$ cat config.mk
export PLATFORM = asap7
export DESIGN_NAME = tlv5618_ch_sched_flat
export DESIGN_NICKNAME = d
export VERILOG_FILES = /design/src/rtl/tlv5618_ch_sched_pkg.sv /design/src/rtl/tlv5618_ch_sched_if.sv /design/src/rtl/tlv5618_ch_sched.sv /design/src/flat_wrapper.sv
export SDC_FILE = /design/constraint.sdc
export NUM_CORES = 1
export LEC_CHECK = 0
export BUFFER_PORTS_ARGS = -buffer_cell BUFx2_ASAP7_75t_R
export CORE_ASPECT_RATIO = 1.1
export CORE_MARGIN = 1.5
export CORE_UTILIZATION = 46
export CORNER = WC
export DETAILED_ROUTE_END_ITERATION = 6
export MAX_ROUTING_LAYER = M5
export PLACE_DENSITY = 0.69
export SETUP_SLACK_MARGIN = 10.0
export SLEW_MARGIN = 20
export SYNTH_ARGS = -nofsm -noshare
export SYNTH_HDL_FRONTEND = slang
export SYNTH_SLANG_ARGS = --single-unit
$ cat constraint.sdc
# times in ps, capacitances in fF
create_clock -name clk -period 543 [get_ports clk]
set_input_delay 0 -clock clk [delete_from_list [all_inputs] [get_ports clk]]
set_output_delay 0 -clock clk [all_outputs]
set_load 1 [all_outputs]
$ cat src/rtl/tlv5618_ch_sched_pkg.sv
// Shared types for the TLV5618 channel scheduler: FSM states, R1/R0 control codes, word packing.
package tlv5618_pkg;

    typedef enum logic [1:0] {
        IDLE = 2'd0,
        GO   = 2'd1,
        WAIT = 2'd2
    } state_t;

    localparam logic [1:0] CTL_WR_A   = 2'b10;
    localparam logic [1:0] CTL_WR_B   = 2'b00;
    localparam logic [1:0] CTL_WR_BUF = 2'b01;

    // Control word layout on the wire: {R1, SPD, PWR, R0, D11..D0}
    function automatic logic [15:0] pack_word(
        input logic [1:0]  ctl,
        input logic        spd,
        input logic        pwr,
        input logic [11:0] data
    );
        return {ctl[1], spd, pwr, ctl[0], data};
    endfunction

endpackage

$ cat src/rtl/tlv5618_ch_sched_if.sv
// Request side (two channels + mode bits) and driver side of the scheduler in one bundle.
interface tlv5618_ch_sched_if;

    logic [11:0] cha_data;
    logic        cha_valid;
    logic        cha_ready;
    logic [11:0] chb_data;
    logic        chb_valid;
    logic        chb_ready;
    logic        sync_en;
    logic        spd;
    logic        pwr_dn;
    logic [15:0] drv_set_data;
    logic        drv_set_go;
    logic        drv_set_done;
    logic        busy;
    logic        err;

    modport slave (
        input  cha_data, cha_valid, chb_data, chb_valid,
        input  sync_en, spd, pwr_dn, drv_set_done,
        output cha_ready, chb_ready, drv_set_data, drv_set_go, busy, err
    );

    modport master (
        output cha_data, cha_valid, chb_data, chb_valid,
        output sync_en, spd, pwr_dn, drv_set_done,
        input  cha_ready, chb_ready, drv_set_data, drv_set_go, busy, err
    );

endinterface

$ cat src/rtl/tlv5618_ch_sched.sv
// Round-robin A/B scheduler feeding the TLV5618 driver; TLV_SCHED_TIMEOUT_EN adds a sticky frame watchdog.
// Latency: set_go in the 2nd cycle after an accept when idle with no gap pending.
// Backpressure: each channel has one holding slot; ready stays low until its frame's done.
module tlv5618_ch_sched
    import tlv5618_pkg::*;
#(
    parameter int GAP_CYC     = 2,
    parameter int TIMEOUT_CYC = 1024
) (
    input  logic              clk,
    input  logic              rst_n,
    tlv5618_ch_sched_if.slave bus
);

    state_t      r_state, w_state_nxt;
    logic        r_pend_a, r_pend_b;
    logic [11:0] r_hold_a, r_hold_b;
    logic        r_last_b;
    logic [7:0]  r_gap;
    logic        r_sync, r_sync_first, r_gnt_a;
    logic        r_spd, r_pwr;
    logic [15:0] r_data;

    logic        w_start, w_second, w_fin, w_timeout;
    logic        w_sync_sel, w_gnt_a_sel;
    logic [15:0] w_word;

    assign w_sync_sel  = bus.sync_en & r_pend_a & r_pend_b;
    assign w_gnt_a_sel = r_pend_a & (~r_pend_b | r_last_b);
    assign w_word      = w_sync_sel  ? pack_word(CTL_WR_BUF, bus.spd, bus.pwr_dn, r_hold_b) :
                         w_gnt_a_sel ? pack_word(CTL_WR_A,   bus.spd, bus.pwr_dn, r_hold_a) :
                                       pack_word(CTL_WR_B,   bus.spd, bus.pwr_dn, r_hold_b);

    always_comb begin
        w_state_nxt = r_state;
        w_start     = 1'b0;
        w_second    = 1'b0;
        w_fin       = 1'b0;
        case (r_state)
            IDLE: begin
                if ((r_gap == 8'd0) && (r_pend_a || r_pend_b)) begin
                    w_state_nxt = GO;
                    w_start     = 1'b1;
                end
            end
            GO: w_state_nxt = WAIT;
            WAIT: begin
                if (bus.drv_set_done) begin
                    if (r_sync && r_sync_first) begin
                        w_state_nxt = GO;
                        w_second    = 1'b1;
                    end else begin
                        w_state_nxt = IDLE;
                        w_fin       = 1'b1;
                    end
                end else if (w_timeout) begin
                    w_state_nxt = IDLE;
                    w_fin       = 1'b1;
                end
            end
            default: w_state_nxt = IDLE;
        endcase
    end

    always_ff @(posedge clk or negedge rst_n) begin
        if (!rst_n) begin
            r_state      <= IDLE;
            r_pend_a     <= 1'b0;
            r_pend_b     <= 1'b0;
            r_hold_a     <= '0;
            r_hold_b     <= '0;
            r_last_b     <= 1'b1;
            r_gap        <= '0;
            r_sync       <= 1'b0;
            r_sync_first <= 1'b0;
            r_gnt_a      <= 1'b0;
            r_spd        <= 1'b0;
            r_pwr        <= 1'b0;
            r_data       <= '0;
        end else begin
            r_state <= w_state_nxt;
            if (w_start) begin
                r_data       <= w_word;
                r_sync       <= w_sync_sel;
                r_sync_first <= w_sync_sel;
                r_gnt_a      <= w_gnt_a_sel;
                r_spd        <= bus.spd;
                r_pwr        <= bus.pwr_dn;
            end
            // Second half of a sync pair reuses the mode bits captured at grant.
            if (w_second) begin
                r_data       <= pack_word(CTL_WR_A, r_spd, r_pwr, r_hold_a);
                r_sync_first <= 1'b0;
            end
            if (w_fin) begin
                r_gap <= 8'(GAP_CYC);
                if (!r_sync) r_last_b <= ~r_gnt_a;
            end else if ((r_state == IDLE) && (r_gap != 8'd0)) begin
                r_gap <= r_gap - 8'd1;
            end
            if (w_fin && (r_sync || r_gnt_a)) begin
                r_pend_a <= 1'b0;
            end else if (bus.cha_valid && !r_pend_a) begin
                r_pend_a <= 1'b1;
                r_hold_a <= bus.cha_data;
            end
            if (w_fin && (r_sync || !r_gnt_a)) begin
                r_pend_b <= 1'b0;
            end else if (bus.chb_valid && !r_pend_b) begin
                r_pend_b <= 1'b1;
                r_hold_b <= bus.chb_data;
            end
        end
    end

`ifdef TLV_SCHED_TIMEOUT_EN
    localparam int WD_W = $clog2(TIMEOUT_CYC + 1);

    logic [WD_W-1:0] r_wd;
    logic            r_err;

    assign w_timeout = (r_state == WAIT) && !bus.drv_set_done && (r_wd == WD_W'(TIMEOUT_CYC - 1));

    always_ff @(posedge clk or negedge rst_n) begin
        if (!rst_n) begin
            r_wd  <= '0;
            r_err <= 1'b0;
        end else begin
            if (r_state != WAIT)        r_wd <= '0;
            else if (!bus.drv_set_done) r_wd <= r_wd + 1'b1;
            if (w_timeout) r_err <= 1'b1;
        end
    end

    assign bus.err = r_err;
`else
    // No watchdog: WAIT holds until the driver reports done.
    assign w_timeout = (TIMEOUT_CYC < 0);
    assign bus.err   = 1'b0;
`endif

    assign bus.cha_ready    = ~r_pend_a;
    assign bus.chb_ready    = ~r_pend_b;
    assign bus.drv_set_data = r_data;
    assign bus.drv_set_go   = (r_state == GO);
    assign bus.busy         = (r_state != IDLE) | r_pend_a | r_pend_b;

endmodule

$ cat src/flat_wrapper.sv
// flat-port wrapper written by rule: the top's interface ports become plain ports
module tlv5618_ch_sched_flat import tlv5618_pkg::*;
#(
    parameter int GAP_CYC     = 2,
    parameter int TIMEOUT_CYC = 1024
)
  (clk, rst_n, bus_cha_data, bus_cha_valid, bus_chb_data, bus_chb_valid, bus_sync_en, bus_spd, bus_pwr_dn, bus_drv_set_done, bus_cha_ready, bus_chb_ready, bus_drv_set_data, bus_drv_set_go, bus_busy, bus_err);
  tlv5618_ch_sched_if bus_i ();
  input  logic clk;
  input  logic rst_n;
  input wire logic [$bits(bus_i.cha_data)-1:0] bus_cha_data;
  input wire logic [$bits(bus_i.cha_valid)-1:0] bus_cha_valid;
  input wire logic [$bits(bus_i.chb_data)-1:0] bus_chb_data;
  input wire logic [$bits(bus_i.chb_valid)-1:0] bus_chb_valid;
  input wire logic [$bits(bus_i.sync_en)-1:0] bus_sync_en;
  input wire logic [$bits(bus_i.spd)-1:0] bus_spd;
  input wire logic [$bits(bus_i.pwr_dn)-1:0] bus_pwr_dn;
  input wire logic [$bits(bus_i.drv_set_done)-1:0] bus_drv_set_done;
  output wire logic [$bits(bus_i.cha_ready)-1:0] bus_cha_ready;
  output wire logic [$bits(bus_i.chb_ready)-1:0] bus_chb_ready;
  output wire logic [$bits(bus_i.drv_set_data)-1:0] bus_drv_set_data;
  output wire logic [$bits(bus_i.drv_set_go)-1:0] bus_drv_set_go;
  output wire logic [$bits(bus_i.busy)-1:0] bus_busy;
  output wire logic [$bits(bus_i.err)-1:0] bus_err;
  assign bus_i.cha_data = bus_cha_data;
  assign bus_i.cha_valid = bus_cha_valid;
  assign bus_i.chb_data = bus_chb_data;
  assign bus_i.chb_valid = bus_chb_valid;
  assign bus_i.sync_en = bus_sync_en;
  assign bus_i.spd = bus_spd;
  assign bus_i.pwr_dn = bus_pwr_dn;
  assign bus_i.drv_set_done = bus_drv_set_done;
  assign bus_cha_ready = bus_i.cha_ready;
  assign bus_chb_ready = bus_i.chb_ready;
  assign bus_drv_set_data = bus_i.drv_set_data;
  assign bus_drv_set_go = bus_i.drv_set_go;
  assign bus_busy = bus_i.busy;
  assign bus_err = bus_i.err;
  tlv5618_ch_sched #(.GAP_CYC(GAP_CYC), .TIMEOUT_CYC(TIMEOUT_CYC)) u_core (.clk(clk), .rst_n(rst_n), .bus(bus_i));
endmodule
; Yosys cells after proc, flatten, opt, wreduce, memory -nomap -nowiden
; Cells that the tools add are included.
; W data, S select, Z words.
[op_classes]
n_addsub = 1
multipliers = 0
div = 0
n_lt_le_gt_ge = 0
eq_ne = 4
n_shift = 0
n_mux = 24
n_bitwise = 12
reduce_logical = 25
[ops]
columns = cell, count
row1 = $mux W16, 4
row2 = $mux W8, 2
row3 = $mux W1, 15
row4 = $reduce_bool A2 Y1, 5
row5 = $logic_not A8 Y1, 1
row6 = $reduce_and A2 Y1, 4
row7 = $reduce_bool A8 Y1, 1
row8 = $sub A8 B1 Y8 const B, 1
row9 = $logic_and A1 B1 Y1, 7
row10 = $not A1 Y1, 6
row11 = $pmux W2 S3, 1
row12 = $mux W2, 2
row13 = $and A1 B1 Y1, 3
row14 = $logic_not A1 Y1, 3
row15 = $logic_or A1 B1 Y1, 3
row16 = $or A1 B1 Y1, 3
row17 = $eq A2 B1 Y1 const B, 1
row18 = $eq A2 B2 Y1 const B, 1
row19 = $logic_not A2 Y1, 1
row20 = $ne A2 B1 Y1 const B, 1
row21 = $ne A2 B2 Y1 const B, 1
[word_totals]
regBits = 58
latch_bits = 0
ramBits = 0
rom_bits = 0
inputBits = 32
out_inout_bits = 21
word_cells = 79
memories = 0

; Logic depth before layout (Yosys ltp)
; Gate-level depths: netlist (run 1).
[depth]
depth_word = 7
ltp_mapped = 7
mapped_depth_nobuf = 4

; Worst setup path before layout (run 1)
; Ideal clock, no wire load.
[synth_timing]
kind = register -> register
from = register u_core.r_pend_b
to = register u_core.r_data[10], in the netlist u_core.bus.drv_set_data[10]
setup_ps = 34.4
t_arrival_ps = 378.5
t_required_ps = 508.6
setup_slack_ps = 130.1
stages_incl_launch_ff = 8
path_buffers = 3
synth_period_minus_slack_ps = 412.9
path_cell_list = DFFASRHQNx1 > NAND2x2 > AND4x1 > BUFx6f > OR2x2 > BUFx6f > BUFx12f > AO31x2
[synth_between]
elab_chain_len = 7
elab_cells_between_ends = 13
cone_classes = 6 x mux / 4 x bitwise / 3 x reduce/logical
[synth_rtl]
columns = element, line_no
row1 = start: declaration, tlv5618_ch_sched.sv:16  ; logic r_pend_a, r_pend_b;
row2 = start signal: assignment, tlv5618_ch_sched.sv:69  ; r_pend_b <= 1'b0;
row3 = start signal: assignment, tlv5618_ch_sched.sv:108  ; r_pend_b <= 1'b0;
row4 = start signal: assignment, tlv5618_ch_sched.sv:110  ; r_pend_b <= 1'b1;
row5 = $not A1 Y1, tlv5618_ch_sched.sv:29  ; assign w_gnt_a_sel = r_pend_a & (~r_pend_b | r_last_b);
row6 = $or A1 B1 Y1, tlv5618_ch_sched.sv:29
row7 = $and A1 B1 Y1, tlv5618_ch_sched.sv:29
row8 = $mux W16, tlv5618_ch_sched.sv:31  ; w_gnt_a_sel ? pack_word(CTL_WR_A, bus.spd, bus.pwr_dn, r_hold_a) :
row9 = $mux W16, tlv5618_ch_sched.sv:30  ; assign w_word = w_sync_sel ? pack_word(CTL_WR_BUF, bus.spd, bus.pwr_dn, r_hold_b) :
row10 = $mux W16, tlv5618_ch_sched.sv:82  ; if (w_start) begin
row11 = $mux W16, tlv5618_ch_sched.sv:91  ; if (w_second) begin
row12 = end signal: assignment, tlv5618_ch_sched.sv:83  ; r_data <= w_word;
row13 = end signal: assignment, tlv5618_ch_sched.sv:92  ; r_data <= pack_word(CTL_WR_A, r_spd, r_pwr, r_hold_a);
row14 = end: declaration, tlv5618_ch_sched.sv:22  ; logic [15:0] r_data;
; Several ways; a longest one is shown, not always the timed one. The select of a mux whose other input is x is not followed.
; A chain may end at the register's enable or synchronous reset.

; Worst setup path after layout (run 1)
[layout_timing]
from = register u_core.r_sync
to = register u_core.r_hold_a[3]
[layout_between]
elab_chain_len = 7
elab_cells_between_ends = 8
cone_classes = 3 x mux / 1 x bitwise / 4 x reduce/logical
[layout_rtl]
columns = element, line_no
row1 = start: declaration, tlv5618_ch_sched.sv:20  ; logic r_sync, r_sync_first, r_gnt_a;
row2 = start signal: assignment, tlv5618_ch_sched.sv:84  ; r_sync <= w_sync_sel;
row3 = $logic_and A1 B1 Y1, tlv5618_ch_sched.sv:49  ; if (r_sync && r_sync_first) begin
row4 = $mux W1, tlv5618_ch_sched.sv:49
row5 = $mux W1, tlv5618_ch_sched.sv:48  ; if (bus.drv_set_done) begin
row6 = $mux W1, tlv5618_ch_sched.sv:39  ; case (r_state)
row7 = $logic_and A1 B1 Y1 (*), tlv5618_ch_sched.sv:101  ; if (w_fin && (r_sync || r_gnt_a)) begin
row8 = $not A1 Y1 (no source line) (*), n/a
row9 = $reduce_and A2 Y1 (no source line) (*), n/a
row10 = end signal: assignment, tlv5618_ch_sched.sv:105  ; r_hold_a <= bus.cha_data;
row11 = end: declaration, tlv5618_ch_sched.sv:17  ; logic [11:0] r_hold_a, r_hold_b;
; Every way passes the cells marked *; elsewhere a longest branch is shown, timed or not.

==> flow_metrics.tcl, run 1 <==
set metrics [dict create \
    status "complete, no violations" \
    fin_ws_ps 52.7 \
    hold_slack_ps 12.9 \
    cap_violations 0 \
    synthDominantCellAreaShare_pct 45.8 \
    ios 53 \
    antenna_cells 0 \
    grt_usage_pct 9.03 \
    p_comb_share_pct 11.4 \
    cts-root-buf "BUFx2" \
    ys_top_cells_by_area "DFFASRHQNx1, OA21x2, AO211x2" \
    min-delay-start "bus_chb_valid" \
    critical_path_peak_fanout 14 \
    p_per_area_nw_per_um2 2340 \
    avgSynthCellArea_sq_um 0.151 \
    row_count 38 \
    cts_tree "done" \
    ys_types 31 \
    cts.reportedPaths.clkPinSlew_ps 49 \
    ir_worst_vdd_uv 993 \
    critPathLaunchType "flip-flop" \
    htree_levels 3 \
    switching_share_pct 28.7 \
    critical_path.endpoint "u_core.r_hold_a[3]" \
    grt_pass1_vias 3325 \
    grt_max_degree 35 \
    dieArea_sq_um 172 \
    p_clk_share_pct 49.1 \
    dp_hpwl_um 690 \
    synth_seq_cells 57 \
    final_common_cell "BUFx2" \
    drive_gt1_share_pct 47.0 \
    syn_area_sq_um 47.2 \
    drtIter0Drc 113 \
    hp-class "primary input to flip-flop" \
    overflow 0 \
    finalHoldViolCount 0 \
    dr.pass1.iters 3 \
    tns_ps 0 \
    internal-power_uw 102 \
    syn_inst 313 \
    crit_arrival_ps 572 \
    cts_setup_buffers 0 \
    r2r_start "u_core.r_sync" \
    ys_seq_area_share_pct 45.8 \
    slew_viol_final 0 \
    worst_setup_path_end_kind "flip-flop" \
    clockBufferDepth 2 \
    p_leak_nw 709 \
    r2r_cells 4 \
    num_vias 3537 \
    max_clock_freq_mhz 2040 \
    wirelength_um 967 \
    gp_congestion 0.583 \
    ant_nets 0 \
    cts_resized 0 \
    path_class "flip-flop to flip-flop" \
    layout_common_cells "BUFx2, DFFASRHQNx1, TIEHIx1" \
    hold_depth 6 \
    min_period_ps 490 \
    wl_per_cell_um 1.68 \
    dp_slack_ps 70.6 \
    clock_latency_ps 93 \
    finalCritPeriodShare_pct 90.3 \
    rsz0062_at_grt "no" \
    cp_data_required_time_ps 625 \
    timing.rr.end "u_core.r_hold_a[3]" \
    final_nets 527 \
    ys_warn_count 1 \
    grt_pass1_wl_um 1570 \
    die_h_um 13.6 \
    clock_sinks 57 \
    max-slew-margin-rel_pct 32.9 \
    port_buffers 51 \
    finClkSkew_ps 10.8 \
    critPathLaunch "u_core.r_sync" \
    power.switching_uw 41.3 \
    drt-vias-per-instance 6.14 \
    core_area_sq_um 98.6 \
    drc 0 \
    finalSetupViolCount 0 \
    die_x_um 12.7 \
    tightest_slew_ps 215 \
    cts_buffers 9 \
    syn_to_final_growth_pct 30.8 \
    reg2reg_setup_slack_ps 53 \
    initial_utilization_pct 47.8 \
    p_seq_share_pct 39.5 \
    yosys.area.top_type "DFFASRHQNx1" \
]
[layer usage]
metal	routed length (um)	vias up	global-route usage (%)	share of wire [%]
M1	-	1368	-	-
M2	370	1949	15.2	38
M3	471	180	13.8	49
M4	81	40	1.72	8.4
M5	43	0	3.17	4.4
M6	0	0	-	0
M7	0	-	-	0
[through the flow]
step	utilization (%)	power (mW)	std cells	instance area (sq um)
after floorplan	-	0.0617	369	49.6
after global placement	54.7	0.0671	478	53.9
after detailed placement	54.7	0.0672	478	53.9
after CTS	61.2	0.143	561	60.4
after global routing	62.6	0.149	576	61.7
final	62.6	0.144	576	61.7
[timing repair]
item	4_1_cts	5_1_grt
endpoints found under the hold margin	69	19
hold buffers	67	13
setup endpoints to repair	0	0
[power groups by stage]
stage | combinational (mW) | sequential [mW] | clock (mW)
global placement | 0.00825 | 0.0588 | 0
floorplan | 0.00289 | 0.0588 | 0
CTS | 0.0145 | 0.0569 | 0.0715
detailed placement | 0.00831 | 0.0588 | 0
finish | 0.0164 | 0.0569 | 0.0708
global route | 0.0174 | 0.0569 | 0.0751
[cells by family after synthesis]
group                  synth area share (%)
and+or+nand+nor                        14.7
AOI/OAI and AO/OA                      29.7
buffers and inverters                  9.58
DFF                                    45.8
other                                 0.185
[worst min path at each step]
stage	end	slack [ps]
after floorplan	u_core.r_last_b	-43
after global placement	u_core.r_hold_a[10]	36
after detailed placement	u_core.r_pend_b	37
after CTS	u_core.r_hold_b[5]	1
after global routing	u_core.r_pend_b	7
final	u_core.r_pend_b	13
[critical path, cell delays in order, from the launching register on]
cell and delay (ps):
DFFASRHQNx1 134, OR2x2 56, AND5x1 121, NOR2x1 103, OA21x2 61
[sequential cells by signal, summed over array words and instances (netlist names)]
name	count
u_core.r_sync	1
u_core.r_pend_a	1
u_core.r_gap	8
u_core.r_gnt_a	1
u_core.r_spd	1
u_core.r_pwr	1
u_core.r_hold_b	12
u_core.r_pend_b	1
u_core.r_hold_a	12
u_core.bus.drv_set_data	16
u_core.r_state	2
u_core.r_last_b	1
[area by class of cell]
type,instances,area [sq um]
tie,58,2.54
sequential,57,21.6
tap,76,2.22
clock inverter,1,0.0729
timing repair buffer,138,10.4
fill,493,36.9
inverter,55,2.41
multi-input combinational,176,21.0
clock buffer,15,1.53
[Yosys cell counts]
library cell,n
AO211x2,12
BUFx4f,1
OAI21x1,14
AOI22x1,3
OR3x1,25
BUFx3,4
BUFx6f,2
NOR3x1,1
AO21x1,9
INVx1,55
AND4x2,1
BUFx12f,1
OR2x2,8
TIEHIx1,1
OA21x2,32
OA211x2,12
AOI211x1,1
OR4x1,2
BUFx2,15
AND5x1,4
DFFASRHQNx1,57
NOR2x1,12
NAND2x1,9
AO31x2,12
AND3x1,5
AND4x1,4
NAND2x2,1
TIELOx1,1
AOI21x1,5
AO221x1,1
AND2x2,3
(Power assumes the default switching activity.)
==> run 2, diff against run 1 <==
ABC_AREA = 1   (was unset)
ABC_CLOCK_PERIOD_IN_PS = 601   (was unset)
clock period = 601 ps   (was 543 ps; I/O delays follow)
==> run 2 against run 1 <==
Via count shrank 5.5%; utilization grew 2.7 points; sequential power grew to 3.3 times the previous value; clock skew shrank 2.6 ps.
==> flow_metrics.tcl, run 2 <==
set metrics [dict create \
    status "complete, no violations" \
    tightest_slew_ps 188 \
    m2Wirelength_um 329 \
    wl_m3_um 439 \
    synthTopCellsByCount "DFFASRHQNx1, OAI21x1, NAND2x1" \
    synth-main-ff-cell "DFFASRHQNx1" \
    p_total_uw 474 \
    cp_num_buf_inv 2 \
    drtIter0Drc 100 \
    clock_sinks 57 \
    placed_area_sq_um 52.7 \
    ys_warn_count 1 \
    max-slew-margin-rel_pct 41.1 \
    critPathLaunchType "flip-flop" \
    ys_seq_area_share_pct 47.5 \
    htree_levels 3 \
    min_period_ps 503 \
    finalCritPeriodShare_pct 83.8 \
    syn_area_sq_um 45.5 \
    num_vias 3344 \
    layout_common_cells "BUFx2, DFFASRHQNx1, TIEHIx1" \
    drt-vias-per-instance 5.55 \
    ys_types 23 \
    grt_usage_pct 8.72 \
    worstPathCellList "NAND3x2, NOR2x2, AOI21x1, BUFx3, NAND2x1, BUFx2, OAI21x1" \
    finalInstanceArea_sq_um 63.3 \
    yosysMostFrequentCell "DFFASRHQNx1" \
    cts.reportedPaths.clkPinSlew_ps 46 \
    finClkSkew_ps 8.25 \
    cp_data_required_time_ps 663 \
    crit_arrival_ps 565 \
    critical-path-top-delay-family "flip-flops" \
    cpPeakStageDelay_ps 132 \
    p_leak_nw 586 \
    ant_nets 0 \
    worst_setup_path_end_kind "flip-flop" \
    antenna_cells 0 \
    drive_gt1_share_pct 39.3 \
    grt_pass1_vias 3157 \
    initial_utilization_pct 46.9 \
    overflow 0 \
    yosys.area.top_type "DFFASRHQNx1" \
    max_clock_freq_mhz 1990 \
    clockBufferDepth 2 \
    p_per_area_nw_per_um2 7490 \
    synth_seq_cells 57 \
    row_count 38 \
    cts_resized 0 \
    slew_viol_final 0 \
    largest_reg_flops 16 \
    final_nets 554 \
    final_common_cell "BUFx2" \
    cts-root-buf "BUFx2" \
    core_area_sq_um 97.0 \
    gp_congestion 0.577 \
    clock_latency_ps 92 \
    die_h_um 13.4 \
    synthDominantCellAreaShare_pct 47.5 \
    critical_path_peak_fanout 15 \
    cts_buffers 9 \
    grt_max_degree 37 \
    ios 53 \
    finalSetupViolCount 0 \
    rsz0062_at_grt "no" \
    dp_hpwl_um 605 \
    cts_tree "done" \
    critPathSlowestCell "DFFASRHQNx1" \
    dieArea_sq_um 168 \
    drc 0 \
    ys_top_cells_by_area "DFFASRHQNx1, OAI21x1, NAND2x1" \
    port_buffers 51 \
    syn_to_final_growth_pct 39.2 \
    grt_pass1_wl_um 1440 \
    async_flop_share_pct 100 \
    hp-class "primary input to flip-flop" \
    ir_worst_vdd_uv 2170 \
    wl_per_cell_um 1.46 \
    cts_hold_buf 97 \
    placedCellCount 468 \
    cap_violations 0 \
    final_cells 603 \
    nFillCells 539 \
    wirelength_um 881 \
    m4_wirelength_um 64 \
    syn_inst 296 \
    die_x_um 12.5 \
    path_class "flip-flop to flip-flop" \
    cts_setup_buffers 0 \
    tns_ps 0 \
    dr.pass1.iters 2 \
    finalHoldViolCount 0 \
    avgSynthCellArea_sq_um 0.154 \
]
## run 2: cell count changes after synthesis, moves of 14 or more
cell / previous run / this run
OA21x2: 32 / 1
NAND3x1: 0 / 14
OR3x1: 25 / 2
OAI21x1: 14 / 54
NOR2x1: 12 / 26
AOI21x1: 5 / 21
INVx1: 55 / 27
NAND2x1: 9 / 52
## run 2: cells by family (layout without fill, tap and decap cells)
logic type             Yosys count  in the layout  share of synthesized area (%)
buffers and inverters           44            219                           6.09
DFF                             57             57                           47.5
AOI/OAI and AO/OA               85             85                           21.5
and+or+nand+nor                108            108                           24.7
other                            2             58                          0.192
## run 2: worst register-to-register path, stage by stage, from the launching register on
cell and delay [ps]:
DFFASRHQNx1 132, NAND3x2 53, NOR2x2 42, AOI21x1 85, BUFx3 89, NAND2x1 26, BUFx2 34, OAI21x1 11
## run 2: layout make-up
cell class / count / area (sq um) / share of cell area (%)
flip-flops and latches: 57 / 21.6 / 34.1
multi-input cells: 193 / 21.0 / 33.2
repair buffers: 175 / 13.2 / 20.8
tie cells: 58 / 2.54 / 4.01
well taps: 76 / 2.22 / 3.50
clock buffers: 15 / 1.46 / 2.30
inverters: 28 / 1.24 / 1.96
clock inverters: 1 / 0.0729 / 0.115
## run 2: where the power goes
group	internal, mW	switching (mW)
clock network	0.0312	0.0313
logic	0.0996	0.124
registers	0.147	0.0405
total	0.278	0.196
## run 2: metrics by stage
step	setup slack, ps	util, %	hold WS (ps)
final	97.5	65.3	7.19
after global routing	74.6	65.3	0.0380
after CTS	97.0	63.2	0.136
after detailed placement	126	54.4	36.3
after global placement	137	54.4	36.0
after floorplan	219	-	-42.8
## run 2: path summary, 6_finish.rpt
| path | startpoint | end | depth (start not counted) | slack, ps |
|---|---|---|---|---|
| min in group asynchronous | rst_n | u_core.bus.drv_set_data[7] | 6 | 9 |
| worst min-delay path | bus_chb_data[9] | u_core.r_hold_b[9] | 6 | 7 |
| worst max register to register | u_core.r_state[0] | u_core.r_hold_b[9] | 7 | 98 |
| max in group asynchronous | rst_n | u_core.r_pend_b | 8 | 461 |
| worst min register to register | u_core.bus.drv_set_data[14] | u_core.bus.drv_set_data[14] | 1 | 81 |
| worst max-delay path | u_core.r_state[0] | u_core.r_hold_b[9] | 7 | 98 |
## run 2: per-layer routing
| metal | part of all wire [%] | global-route usage (%) | vias to the layer above |
|---|---|---|---|
| M7 | 0 | - | - |
| M2 | 37 | 14.1 | 1810 |
| M6 | 0 | - | 0 |
| M1 | - | - | 1343 |
| M4 | 7.3 | 1.74 | 39 |
| M5 | 5.3 | 3.59 | 0 |
| M3 | 50 | 13.4 | 152 |
==> run 3, diff against run 2 <==
ABC_AREA = 0   (was 1)
ABC_CLOCK_PERIOD_IN_PS = 410   (was 601)
PLACE_DENSITY = 0.71   (was 0.69)
clock period = 410 ps   (was 601 ps; I/O delays follow)
==> run 3 against run 2 <==
Hold slack worse by 1.1 ps; die area increased by 2.9%; utilization grew 0.083 points; global-route usage up 0.99 points; maximum frequency increased by 29%; clock-buffer cell count increased by 1; combinational power shrank 91%; clock skew rose by 0.90 ps; routed wire length rose by 19%; cell area grew 1.8%; non-clock buffer count down 18; critical path depth is 2 lower; critical endpoint is now u_core.bus.drv_set_data[15]; largest power group is now the clock network.
==> flow_metrics.tcl, run 3 (synthesis results as in run 1) <==
set metrics [dict create \
    grt_pass1_vias 3436 \
    drtIter0Drc 105 \
    status "complete, no violations" \
    port_buffers 51 \
    placedCellCount 496 \
    dp_slack_ps -9.92 \
    final_common_cell "BUFx2" \
    min_period_ps 391 \
    worstPathCellList "BUFx2, AND2x2, AND4x1, OR2x6, OA21x2" \
    cts-root-buf "BUFx2" \
    worst_setup_path_end_kind "flip-flop" \
    finalHoldViolCount 0 \
    grt_max_degree 39 \
    largest_reg_flops 16 \
    max-slew-margin-rel_pct 54.3 \
    nFillCells 489 \
    layout_common_cells "BUFx2, DFFASRHQNx1, TIEHIx1" \
    overflow 0 \
    drc 0 \
    grt_pass1_wl_um 1670 \
    die_h_um 13.6 \
    dieArea_sq_um 172 \
    core_area_sq_um 98.6 \
    finalSetupViolCount 0 \
    die_x_um 12.7 \
    drt-vias-per-instance 6.16 \
    critical_path_peak_fanout 14 \
    num_vias 3666 \
    clock_latency_ps 92 \
    p_per_area_nw_per_um2 3130 \
    initial_utilization_pct 47.8 \
    ios 53 \
    max_clock_freq_mhz 2560 \
    cts_buffers 9 \
    wl_per_cell_um 1.75 \
    clockBufferDepth 2 \
    row_count 38 \
    ant_nets 0 \
    dr.pass1.iters 4 \
    hp-class "primary input to flip-flop" \
    wirelength_um 1040 \
    cp_data_required_time_ps 474 \
    fin_ws_ps 19.4 \
    clock_sinks 57 \
    finalCritPeriodShare_pct 95.3 \
    cts_tree "done" \
    gp_congestion 0.599 \
    final_cells 595 \
    critical-path-top-delay-family "simple AND/OR/NAND/NOR gates" \
    slew_viol_final 0 \
    seqCellArea_sq_um 21.6 \
    antenna_cells 0 \
    critPathSlowestCell "DFFASRHQNx1" \
    cpPeakStageDelay_ps 96 \
    p_leak_nw 797 \
    crit_arrival_ps 454 \
    cts.reportedPaths.clkPinSlew_ps 45 \
    cap_violations 0 \
    finClkSkew_ps 9.15 \
    cp_num_buf_inv 1 \
    multi_input_area_sq_um 21.7 \
    rsz0062_at_grt "no" \
    syn_to_final_growth_pct 36.6 \
    grt_usage_pct 9.70 \
    path_class "flip-flop to flip-flop" \
    p_total_uw 201 \
    postLayoutCoreUtil_pct 65.3 \
    ir_worst_vdd_uv 1640 \
    final_nets 546 \
    dp_hpwl_um 740 \
    critPathLaunchType "flip-flop" \
    htree_levels 3 \
    tightest_slew_ps 146 \
    drive_gt1_share_pct 50.7 \
]
## run 3: cell count changes in the layout (fill, tap and decap cells not counted), moves of 12 or more
| cell | change |
|---|---|
| NAND2x1 | -47 |
| OAI21x1 | -40 |
| OA21x2 | +31 |
| BUFx2 | -28 |
| INVx1 | +28 |
| OR3x1 | +23 |
| AOI21x1 | -16 |
| NOR2x1 | -15 |
| NAND3x1 | -14 |
| AO211x2 | +12 |
| AO31x2 | +12 |
| OA211x2 | +12 |
## run 3: metrics by stage
| stage | instance area (sq um) | hold WS (ps) | setup TNS (ps) |
|---|---|---|---|
| 3_3_place_gp | 55.6 | 35.5 | 0 |
| 2_1_floorplan | 49.6 | -42.8 | -20.0 |
| 6_report | 64.4 | 6.08 | 0 |
| 4_1_cts | 63.0 | 0.929 | 0 |
| 5_1_grt | 64.4 | 0.830 | 0 |
| 3_5_place_dp | 55.6 | 38.5 | -111 |
## run 3: area by class of cell
cell class                      count  share of cell area [%]
Clock buffer                       16                    2.85
Tie cell                           58                    3.94
Timing Repair Buffer              157                    18.8
Inverter                           55                    3.73
Multi-Input combinational cell    176                    33.7
Tap cell                           76                    3.44
Sequential cell                    57                    33.5
## run 3: repair_timing
action,in CTS,in global routing
setup buffers,4,1
setup endpoints to repair,25,34
hold buffers,68,9
gates cloned,0,1
hold endpoints to repair,72,9
## run 3: per-layer routing
metal | wire length (um) | vias to the layer above | track usage, % | share of wire (%)
M1 | - | 1406 | - | -
M2 | 384 | 2020 | 16.4 | 37
M3 | 533 | 201 | 15.2 | 51
M4 | 85 | 39 | 2.00 | 8.1
M5 | 40 | 0 | 2.69 | 3.8
M6 | 0 | 0 | - | 0
M7 | 0 | - | - | 0
## run 3: worst register-to-register path, stage by stage (launching register included)
cell,delay (ps)
DFFASRHQNx1,96
BUFx2,44
AND2x2,48
AND4x1,71
OR2x6,62
OA21x2,42
## run 3: final timing paths
check / startpoint / end / slack (ps) / cells past startpoint
max: u_core.r_state[1] / u_core.bus.drv_set_data[15] / 19 / 5
min reg2reg: u_core.r_gap[7] / u_core.r_gap[7] / 87 / 1
max in group asynchronous: rst_n / u_core.r_last_b / 313 / 6
min in group asynchronous: rst_n / u_core.r_hold_b[6] / 20 / 6
max reg2reg: u_core.r_state[1] / u_core.bus.drv_set_data[15] / 19 / 5
min: bus_chb_data[3] / u_core.r_hold_b[3] / 6 / 5
## run 3: power by group
part	switching (mW)	internal (mW)
clock	0.0448	0.0604
sequential	0	0.0752
combinational	0.00972	0.0106
